## config.mk

```make
export PLATFORM = ihp-sg13g2
export DESIGN_NAME = psum_stitcher
export DESIGN_NICKNAME = d
export VERILOG_FILES = /design/src/rtl/psum_stitcher.sv
export SDC_FILE = /design/constraint.sdc
export NUM_CORES = 1
export LEC_CHECK = 0
export BUFFER_PORTS_ARGS = -buffer_cell sg13g2_buf_2
export CAP_MARGIN = 20
export CORE_ASPECT_RATIO = 2
export CORE_MARGIN = 20
export CORE_UTILIZATION = 40
export CTS_BUF_LIST = sg13g2_buf_8
export CTS_CLUSTER_SIZE = 4
export DETAILED_ROUTE_END_ITERATION = 8
export PLACE_DENSITY_LB_ADDON = 0.12
export SYNTH_ARGS = -nofsm -noshare
export SYNTH_HDL_FRONTEND = slang
export SYNTH_SLANG_ARGS = --single-unit
```

## constraint.sdc

```tcl
create_clock -name clk -period 2.8 [get_ports clk]
set_input_delay 0.14 -clock clk [delete_from_list [all_inputs] [get_ports clk]]
set_output_delay 0.14 -clock clk [all_outputs]
set_load 0.01 [all_outputs]
```

## src/rtl/psum_stitcher.sv

```systemverilog
// Purpose: stitches overlapping 9-lane PE partial-sum chunks into a contiguous 7-lane row stream, plus a 2-lane tail beat per row.
// Latency: a beat accepted at cycle t is on out_*_o at t+1; the tail is loaded once the last body beat drains (earliest t+2).
// Backpressure: psum_ready_o drops while the registered output stage is full and stalled, and while a tail beat is owed.
//
// Ports:
//   clk, rst                 single clock, synchronous active-high reset
//   psum_i / psum_first_i / psum_last_i / psum_valid_i / psum_ready_o
//                            PE beat input (IN_NUM lanes of DW bits, lane i at [i*DW +: DW])
//   out_data_o / out_lanes_o / out_last_o / out_valid_o / out_ready_i
//                            stitched output beat (OUT_NUM lanes, lane j at [j*DW +: DW])
module psum_stitcher #(
   parameter int IW      = 24,
   parameter int FW      = 8,
   parameter int IN_NUM  = 9,
   parameter int OUT_NUM = 7
) (
   input  logic                      clk,
   input  logic                      rst,
   input  logic [IN_NUM*(IW+FW)-1:0]  psum_i,
   input  logic                      psum_first_i,
   input  logic                      psum_last_i,
   input  logic                      psum_valid_i,
   output logic                      psum_ready_o,
   output logic [OUT_NUM*(IW+FW)-1:0] out_data_o,
   output logic [2:0]                out_lanes_o,
   output logic                      out_last_o,
   output logic                      out_valid_o,
   input  logic                      out_ready_i
);

   localparam int DW = IW + FW;

   typedef enum logic [1:0] {
      S_IDLE = 2'd0,
      S_ROW  = 2'd1,
      S_TAIL = 2'd2
   } state_t;

   state_t                   state, state_nxt;
   logic [DW-1:0]            c0, c1, c0_nxt, c1_nxt;
   logic [OUT_NUM*DW-1:0]    out_data_nxt;
   logic [2:0]               out_lanes_nxt;
   logic                     out_last_nxt;
   logic                     out_valid_nxt;

   logic                     accept;
   logic                     use_carry;
   logic [DW-1:0]            carry0, carry1;

   // Ready depends only on state and the output stage, never on psum_valid_i.
   assign psum_ready_o = (state != S_TAIL) && (!out_valid_o || out_ready_i);
   assign accept       = psum_valid_i && psum_ready_o;

   // The carry only belongs to the current row while a row is open; a first
   // beat (new row, possibly abandoning an old one) or a stray beat in IDLE
   // starts from zero.
   assign use_carry = (state == S_ROW) && !psum_first_i;
   assign carry0    = use_carry ? c0 : '0;
   assign carry1    = use_carry ? c1 : '0;

   always_comb begin
      state_nxt     = state;
      c0_nxt        = c0;
      c1_nxt        = c1;
      out_data_nxt  = out_data_o;
      out_lanes_nxt = out_lanes_o;
      out_last_nxt  = out_last_o;
      out_valid_nxt = out_valid_o;

      // Output beat consumed downstream; may be refilled below in the same cycle.
      if (out_valid_o && out_ready_i) begin
         out_valid_nxt = 1'b0;
      end

      case (state)
         S_IDLE, S_ROW: begin
            if (accept) begin
               for (int j = 0; j < OUT_NUM; j++) begin
                  out_data_nxt[j*DW +: DW] = psum_i[j*DW +: DW];
               end
               // Overlap lanes: plain modulo-2^DW add, values already Q-format aligned.
               out_data_nxt[0*DW +: DW] = carry0 + psum_i[0*DW +: DW];
               out_data_nxt[1*DW +: DW] = carry1 + psum_i[1*DW +: DW];
               out_lanes_nxt = 3'd7;
               out_last_nxt  = 1'b0;
               out_valid_nxt = 1'b1;
               c0_nxt        = psum_i[7*DW +: DW];
               c1_nxt        = psum_i[8*DW +: DW];
               state_nxt     = psum_last_i ? S_TAIL : S_ROW;
            end
         end
         S_TAIL: begin
            if (!out_valid_o || out_ready_i) begin
               if (out_valid_o && out_last_o) begin
                  // Tail beat just went out: row closed.
                  state_nxt = S_IDLE;
               end else begin
                  // Body beat of the last chunk drained: the carry is the tail.
                  out_data_nxt             = '0;
                  out_data_nxt[0*DW +: DW] = c0;
                  out_data_nxt[1*DW +: DW] = c1;
                  out_lanes_nxt            = 3'd2;
                  out_last_nxt             = 1'b1;
                  out_valid_nxt            = 1'b1;
               end
            end
         end
         default: begin
            state_nxt = S_IDLE;
         end
      endcase
   end

   always_ff @(posedge clk) begin
      if (rst) begin
         state       <= S_IDLE;
         c0          <= '0;
         c1          <= '0;
         out_data_o  <= '0;
         out_lanes_o <= '0;
         out_last_o  <= 1'b0;
         out_valid_o <= 1'b0;
      end else begin
         state       <= state_nxt;
         c0          <= c0_nxt;
         c1          <= c1_nxt;
         out_data_o  <= out_data_nxt;
         out_lanes_o <= out_lanes_nxt;
         out_last_o  <= out_last_nxt;
         out_valid_o <= out_valid_nxt;
      end
   end

endmodule

```

# Yosys cells after proc, flatten, opt, wreduce, memory -nomap -nowiden
# Index checks and enable logic that the tools add are counted.
[word_totals]
elab_cells = 54
ff_bits = 295
out_inout_bits = 230
in_bits = 294
[op_classes]
n_mux = 24
reduce_logical = 14
add_sub_neg = 2
n_eq_ne = 7
[ops]
columns = ["op", "count"]
rows = [
  ["$mux 224", 3],
  ["$pmux 224 s2", 1],
  ["$add 32x32->32", 2],
  ["$mux 32", 2],
  ["$ne 2x2->1 const B", 5],
  ["$mux 3", 3],
  ["$mux 2", 4],
  ["$mux 1", 7],
  ["$pmux 3 s2", 1],
  ["$logic_and 1x1->1", 5],
  ["$pmux 1 s2", 2],
  ["$pmux 2 s2", 1],
  ["$reduce_and 4->1", 1],
  ["$reduce_and 3->1", 1],
  ["$eq 2x1->1 const B", 1],
  ["$eq 2x2->1 const B", 1],
  ["$logic_not 1->1", 2],
  ["$logic_not 2->1", 1],
  ["$reduce_and 2->1", 1],
  ["$reduce_bool 2->1", 1],
  ["$reduce_or 2->1", 1],
  ["$logic_or 1x1->1", 1],
]

# Longest topological paths before layout
# Gate-level depths: netlist of run 1.
[depth]
word_depth = 6
depth_mapped = 19
depth_no_buf = 12

# Worst setup path after synthesis of run 1
# No wires, ideal clock.
[synth_path]
path_type = "reg-to-reg"
from = "register state[0]"
to = "register out_data_o[28]"
period_less_slack_ps = 2139
t_arrival_ps = 2023
path_slack_ps = 661
n_path_buf = 7
stages_incl_launch_ff = 20
setup_ps = 116
required_time_ps = 2684
path_cell_list = "dfrbpq_1 -> buf_16 -> nor2b_2 -> buf_8 -> and2_1 -> buf_8 -> buf_16 -> nand4_1 -> o21ai_1 -> nand3_1 -> buf_1 -> o21ai_1 -> buf_4 -> a21o_1 -> buf_2 -> a22oi_1 -> and3_1 -> nor4_2 -> mux2_1 -> nand2_1"
[synth_between]
elab_chain_cells = 6
elab_cells_between_ends = 17
classes_between = "add/sub (1); eq/ne (6); mux (3); reduce/logical (7)"
[synth_lines]
columns = ["element", "line_no", "text"]
rows = [
  ["from (decl)", "39", "state_t state, state_nxt;"],
  ["from (signal assigned)", "124", "state <= state_nxt;"],
  ["$eq 2x1->1", "57, 75", ""],
  ["$logic_and 1x1->1", "57", "assign use_carry = (state == S_ROW) && !psum_first_i;"],
  ["$mux 32", "58", "assign carry0 = use_carry ? c0 : '0;"],
  ["$add 32x32->32", "82", "out_data_nxt[0*DW +: DW] = carry0 + psum_i[0*DW +: DW];"],
  ["$mux 224", "77", "if (accept) begin"],
  ["$pmux 224 s2", "75", "case (state)"],
  ["to (signal assigned)", "127", "out_data_o <= out_data_nxt;"],
  ["to (decl)", "24", "output logic [OUT_NUM*(IW+FW)-1:0] out_data_o,"],
]
# Parallel ways exist; a longest one is shown, timed or not. The select of a mux whose other input is x is not followed.
# A chain may end at the register's enable or synchronous reset.

# Final worst setup path of run 1
[layout_path]
from = "register state[0]"
to = "register out_data_o[63]"
[layout_between]
elab_chain_cells = 6
elab_cells_between_ends = 17
classes_between = "add/sub (1); eq/ne (6); mux (3); reduce/logical (7)"
[layout_lines]
columns = ["element", "line_no", "text"]
rows = [
  ["$eq 2x1->1", "57, 75", ""],
  ["$logic_and 1x1->1", "57", ""],
  ["$mux 32", "59", "assign carry1 = use_carry ? c1 : '0;"],
  ["$add 32x32->32", "83", "out_data_nxt[1*DW +: DW] = carry1 + psum_i[1*DW +: DW];"],
  ["$mux 224", "77", ""],
  ["$pmux 224 s2", "75", ""],
]
# Parallel ways exist; a longest one is shown, timed or not. The select of a mux whose other input is x is not followed.

==> run metrics, run 1 <==
status=finished with violations; failing checks=max-fanout violations; Cell variety after synth=41; Mapped Cells=roughly 2200; dpl cells=3015; Die Ht=roughly 450 um; Congestion Overflow GR=0; Pre-antenna DRT Iters=5; # IOs=around 520; ranking of synthesized cells by area=dfrbpq_1 44%, a22oi_1 7.1%, nor2_1 6.8%, nand2_1 5.9%, buf_1 5.0%; CP required=3.02 ns; final hold violations=0; Sw Share=0.211; H-tree levels=4; Netlist Area Pre-Place=approximately 0.033 mm2; Final Cycle Share=0.904; worst-skew pair later-pin latency=0.36 ns; Detailed Route WL=between 90000 and 100000 um; power density over cell area=about 260 mW/mm2; CP Buf/Inv Count=2; hold crit path type=in -> reg; actual slew at the worst max-slew pin=0.511 ns; core footprint=between 0.08 and 0.09 mm2; initial core utilization=0.406; largest net degree at the start of global routing=17; Internal=9310 uW; CP Class=reg -> reg; port bufs=523; sequential share of power=0.525; clock root buffer=buf_8; Inserted Diodes=0; Top Family by Delay on Critical Path=compound AO/OA/AOI/OAI gates; CTS buffer count=91; Synth Register Bits=about 300; Clk pwr share=0.334; most common cell after layout, fill and taps aside=buf_2; routability cong.=approximately 0.66; Pleak=between 2 and 3 uW; Worst slew margin=0.796; Min Clock Period, post-route=2.53 ns; vias in the first global route=19218; CP cell instances=nor2b_2 > buf_2 > nand2_2 > buf_2 > o21ai_1 > a221oi_1 > a21o_2 > a221oi_1 > o21ai_1 > a221oi_1 > a22oi_1 > nor4_2 > xnor2_1 > o21ai_1; combinational power share=0.140; fin cells=approximately 3300; Crit. End Element=flip-flop; die area=approximately 0.11 mm2; most frequent cells in the layout=535 x buf_2, 309 x nor2_1, 294 x dfrbpq_1, 294 x tiehi, 266 x nand2_1; area leader, netlist=dfrbpq_1; slowest cell delay on critical path=between 0.2 and 0.3 ns; ANT nets after route=0; top-area cell type share of the netlist area=0.437; Sink Count=about 290; syn avg cell area=14.8 um2; clock slew at reported path FFs=about 0.030 ns; Peak Freq=about 400 MHz; Longest Clk Path Bufs=3; drt drc=0; Seq/Total Area, Yosys=0.437; P_sw=around 2500 uW; Placed Area=a little under 0.04 mm2; DR WL/cell=29.4 um; setup repair after global routing missed its margin=no; worst path arrival time=~2.8 ns; Vias/cell=just under 6; YS warnings=1; Finished Cell Area=between 0.04 and 0.05 mm2; max_cap viols=0; Total GRT Usage=0.116; detailed-placement wirelength estimate=~78000 um; final count of pins violating max slew=0; tap cells=0; area delta synth->final=36.3%; critical-path maximum fanout=7; setup TNS=0 ns; Startpoint Class=flip-flop; TritonCTS clock tree=built; clock skew=roughly 0.018 ns; drt initial violations=approximately 1300; maximum vdd drop=approximately 6000 uV; first-pass GRT wire length=between 100000 and 150000 um; Chip Width=~240 um; share of cells above drive strength 1=0.195; initial antenna violation count=0; Vias=roughly 19000; setup violators final=0; Hold WS=around 0.057 ns; Nets=around 3600; FP Rows=around 110; slowest CP cell=a221oi_1; max-fanout violation count=1
[sequential cells by signal, summed over array words and instances (netlist names)]
name,cells
out_data_o,224
c0,32
c1,32
out_lanes_o,2
state,2
out_last_o,1
out_valid_o,1
[power by group through the flow]
stage	Sequential (uW)	Combinational (uW)	Clock [uW]
after floorplan	6200	870	0
after global placement	6240	1400	0
after detailed placement	6240	1420	0
after CTS	6200	1630	3980
after global routing	6220	1810	4180
final	6200	1660	3950
[cell families after synthesis]
kind of cell	Yosys count	share of synthesized area
other	1	0.000220
xor gates and xnor gates	123	0.0542
DFF	294	0.437
and+or+nand+nor	874	0.221
buffers and inverters	346	0.0959
muxes	4	0.00220
AOI/OAI and AO/OA	592	0.190
[Yosys cell counts, drive strengths merged]
| library cell | number |
|---|---|
| nor3 | 28 |
| nand2b | 16 |
| inv | 56 |
| nor4 | 23 |
| nand4 | 17 |
| nor2 | 312 |
| o21ai | 134 |
| buf | 289 |
| or3 | 4 |
| or2 | 25 |
| and3 | 47 |
| xnor2 | 94 |
| dfrbpq | 294 |
| and4 | 4 |
| or4 | 6 |
| xor2 | 29 |
| and2 | 37 |
| nand2 | 267 |
| nand3b | 9 |
| a22oi | 217 |
| nor2b | 27 |
| a221oi | 64 |
| a21o | 36 |
| dlygate4sd2 | 1 |
| nand3 | 52 |
| tiehi | 1 |
| a21oi | 141 |
| mux2 | 4 |
[tightest hold or removal path, cell delays in order]
cell	delay [ns]
buf_2	0.09
xor2_1	0.09
o21ai_1	0.05
[stage by stage]
stage | setup WS, ns | power [uW] | utilization
after detailed placement | 0.0743 | 7660 | 0.479
after global routing | 0.00579 | 12200 | 0.554
final | 0.270 | 11800 | 0.554
after floorplan | 0.661 | 7070 | -
after CTS | 0.0918 | 11800 | 0.552
after global placement | 0.0930 | 7640 | 0.479
[cell type report]
cell class              instances  area [um2]
clock buffers                  97        2290
clock inverters                 1        7.26
tie cells                     294        2130
repair buffers               1010       10400
multi-input cells            1593       15400
inverters                      56         307
fillers                      4606       36200
flip-flops and latches        294       14400
[path summary, 6_finish.rpt]
kind	startpoint	endpoint	slack, ns	cells after the start
setup / recovery	state[0]	out_data_o[63]	0.27	14
hold / removal	psum_i[30]	out_data_o[30]	0.06	3
setup reg to reg	state[0]	out_data_o[63]	0.27	14
hold reg to reg	c1[24]	c1[24]	0.29	2
[per-layer routing]
metal   up-vias  routed length (um)  global-route usage
Metal1     9848                   -                   -
Metal3      648               43200               0.180
Metal4       15                4070             0.00306
Metal2     8902               51000               0.294
Metal5        -                 191            0.000386
[timing repair]
action	CTS	global route
endpoints found under the hold margin	225	1
resized for setup	0	2
setup buffers	0	6
hold buffers	225	1
setup endpoints to repair	0	3
Note: power is estimated with default switching activity, not from simulation.
==> inputs of run 2 (changes only) <==
--- a/config.mk
+++ b/config.mk
@@ -13,7 +13,7 @@
 export CTS_BUF_LIST = sg13g2_buf_8
 export CTS_CLUSTER_SIZE = 4
 export DETAILED_ROUTE_END_ITERATION = 8
-export PLACE_DENSITY_LB_ADDON = 0.12
+export PLACE_DENSITY = 0.72
 export SYNTH_ARGS = -nofsm -noshare
 export SYNTH_HDL_FRONTEND = slang
 export SYNTH_SLANG_ARGS = --single-unit
==> run metrics, run 2 (synthesis results as in run 1) <==
Hold EP=state[1] (was out_data_o[30]); Vias/cell=6.19 (was 5.80); # fillers=4409 (was 4606); failing checks=max-fanout violations (unchanged); Multi-input gate area=0.0154 mm2 (unchanged); clock root buffer=buf_8 (unchanged); Post-Route Utilization=0.552 (was 0.554); share of cells above drive strength 1=0.198 (was 0.195); Detailed Route WL=105000 um (was 98400 um); Nets=3621 (was 3634); core footprint=0.0812 mm2 (unchanged); Sink Count=294 (unchanged); clock slew at reported path FFs=0.03 ns (about the same); most frequent cells in the layout=543 x buf_2, 309 x nor2_1, 294 x dfrbpq_1, 294 x tiehi, 266 x nand2_1 (was 535 x buf_2, 309 x nor2_1, 294 x dfrbpq_1, 294 x tiehi, 266 x nand2_1); initial core utilization=0.406 (unchanged); Hold Startpoint=psum_last_i (was psum_i[30]); FP Rows=106 (unchanged); maximum vdd drop=6240 uV (was 6140 uV); worst r2r dst=out_data_o[63] (unchanged); Min Clock Period, post-route=2.55 ns (was 2.53 ns); Vias=20626 (was 19413); Total GRT Usage=0.124 (was 0.116); largest net degree at the start of global routing=17 (unchanged); reg-to-reg slack, setup=0.25 ns (was 0.27 ns); Worst slew margin=0.820 (was 0.796); Startpoint Class=flip-flop (unchanged); TritonCTS clock tree=built (unchanged); Congestion Overflow GR=0 (unchanged); hold depth=3 (unchanged); # IOs=524 (unchanged); Final Cycle Share=0.912 (was 0.904); drt drc=0 (unchanged); Longest Clk Path Bufs=3 (unchanged); initial antenna violation count=0 (unchanged); hold crit path type=in -> reg (unchanged); critical-path maximum fanout=8 (was 7); port bufs=523 (unchanged); area delta synth->final=36.0% (was 36.3%); most common cell after layout, fill and taps aside=buf_2 (unchanged); setup repair after global routing missed its margin=no (unchanged); CP Class=reg -> reg (unchanged); setup violators final=0 (unchanged); final hold violations=0 (unchanged); setup TNS=0 ns (unchanged); power density over cell area=265 mW/mm2 (was 263 mW/mm2); CP required=3.02 ns (about the same); worst r2r src=state[0] (unchanged); vias in the first global route=19888 (was 19218); Largest register FFs=224 (unchanged); actual slew at the worst max-slew pin=0.452 ns (was 0.511 ns); Peak Freq=391 MHz (was 395 MHz); ANT nets after route=0 (unchanged); Inserted Diodes=0 (unchanged); first-pass GRT wire length=153000 um (was 144000 um); Biggest register=out_data_o (unchanged); max-fanout violation count=1 (unchanged); pre-CTS setup slack=0.0300 ns (was 0.0743 ns); Reg area=0.0144 mm2 (unchanged); Crit. End Element=flip-flop (unchanged); worst-skew pair later-pin latency=0.35 ns (was 0.36 ns); Final WS setup=0.245 ns (was 0.270 ns); CTS buffer count=91 (unchanged); max_cap viols=0 (unchanged); DR WL/cell=31.4 um (was 29.4 um); Die Ht=446 um (unchanged); clock skew=0.0210 ns (was 0.0177 ns); Pleak=2.58 uW (was 2.54 uW); tap cells=0 (unchanged); drt initial violations=1709 (was 1274); routability cong.=0.645 (was 0.658); H-tree levels=4 (unchanged); Pre-antenna DRT Iters=6 (was 5); status=finished with violations (unchanged); Chip Width=243 um (unchanged); detailed-placement wirelength estimate=77800 um (was 78200 um); final count of pins violating max slew=0 (unchanged); worst path arrival time=2.78 ns (was 2.75 ns); number of cells on the worst reg-to-reg path=15 (was 14); die area=0.108 mm2 (unchanged); Top Registers=out_data_o (224), c0 (32), c1 (32) (unchanged)
[run 2: through the flow]
| stage | cells | cell area [um2] | total power, uW | hold slack, ns |
|---|---|---|---|---|
| finish | 3332 | 44800 | 11900 | 0.0511 |
| global route | 3332 | 44800 | 12300 | 0.00657 |
| CTS | 3319 | 44700 | 11800 | 0.00461 |
| detailed placement | 2996 | 38800 | 7660 | 0.292 |
| global placement | 2996 | 38800 | 7620 | 0.286 |
| floorplan | 2527 | 35100 | 7070 | 0.246 |
[run 2: area by class of cell]
type / instances / area share
inverter: 56 / 0.00684
sequential: 294 / 0.321
multi-input combinational: 1593 / 0.344
clock buffer: 97 / 0.0510
tie: 294 / 0.0476
clock inverter: 1 / 0.000162
timing repair buffer: 997 / 0.230
[run 2: what timing repair did]
item,4_1_cts,5_1_grt
hold buffers,225,0
setup buffers,0,13
hold endpoints to repair,223,0
gates resized for setup,0,0
setup endpoints to repair,0,6
[run 2: worst max-delay path by stage]
stage | from | to | slack, ns | cells past startpoint
2_1_floorplan | state[0] | out_data_o[28] | 0.66 | 19
4_1_cts | state[0] | out_data_o[31] | 0.009 | 13
3_3_place_gp | state[0] | out_data_o[31] | 0.11 | 13
5_1_grt | state[0] | out_data_o[62] | 0.08 | 17
6_report | state[0] | out_data_o[63] | 0.25 | 15
3_5_place_dp | state[0] | out_data_o[31] | 0.03 | 13
[run 2: routing by layer]
metal   vias up  routed length [um]  share of wire  global-route usage
Metal5        -                 469         0.0045             0.00135
Metal4       48                8180          0.078              0.0110
Metal3     1223               44300           0.42               0.183
Metal2     9545               51800           0.49               0.313
Metal1     9810                   -              -                   -
[run 2: critical path, stage by stage (launching register included)]
cell	delay, ns
dfrbpq_1	0.18
nor2b_2	0.11
buf_8	0.09
nand2_2	0.16
buf_2	0.17
o21ai_1	0.11
a221oi_1	0.13
a21o_2	0.16
a221oi_1	0.30
o21ai_1	0.12
buf_2	0.11
a221oi_1	0.23
a22oi_1	0.16
nor4_2	0.20
xnor2_1	0.11
o21ai_1	0.08
[run 2: power by group]
| group | internal, uW | switching, uW |
|---|---|---|
| Sequential | 6050 | 159 |
| Clock | 2530 | 1460 |
| Combinational | 729 | 961 |
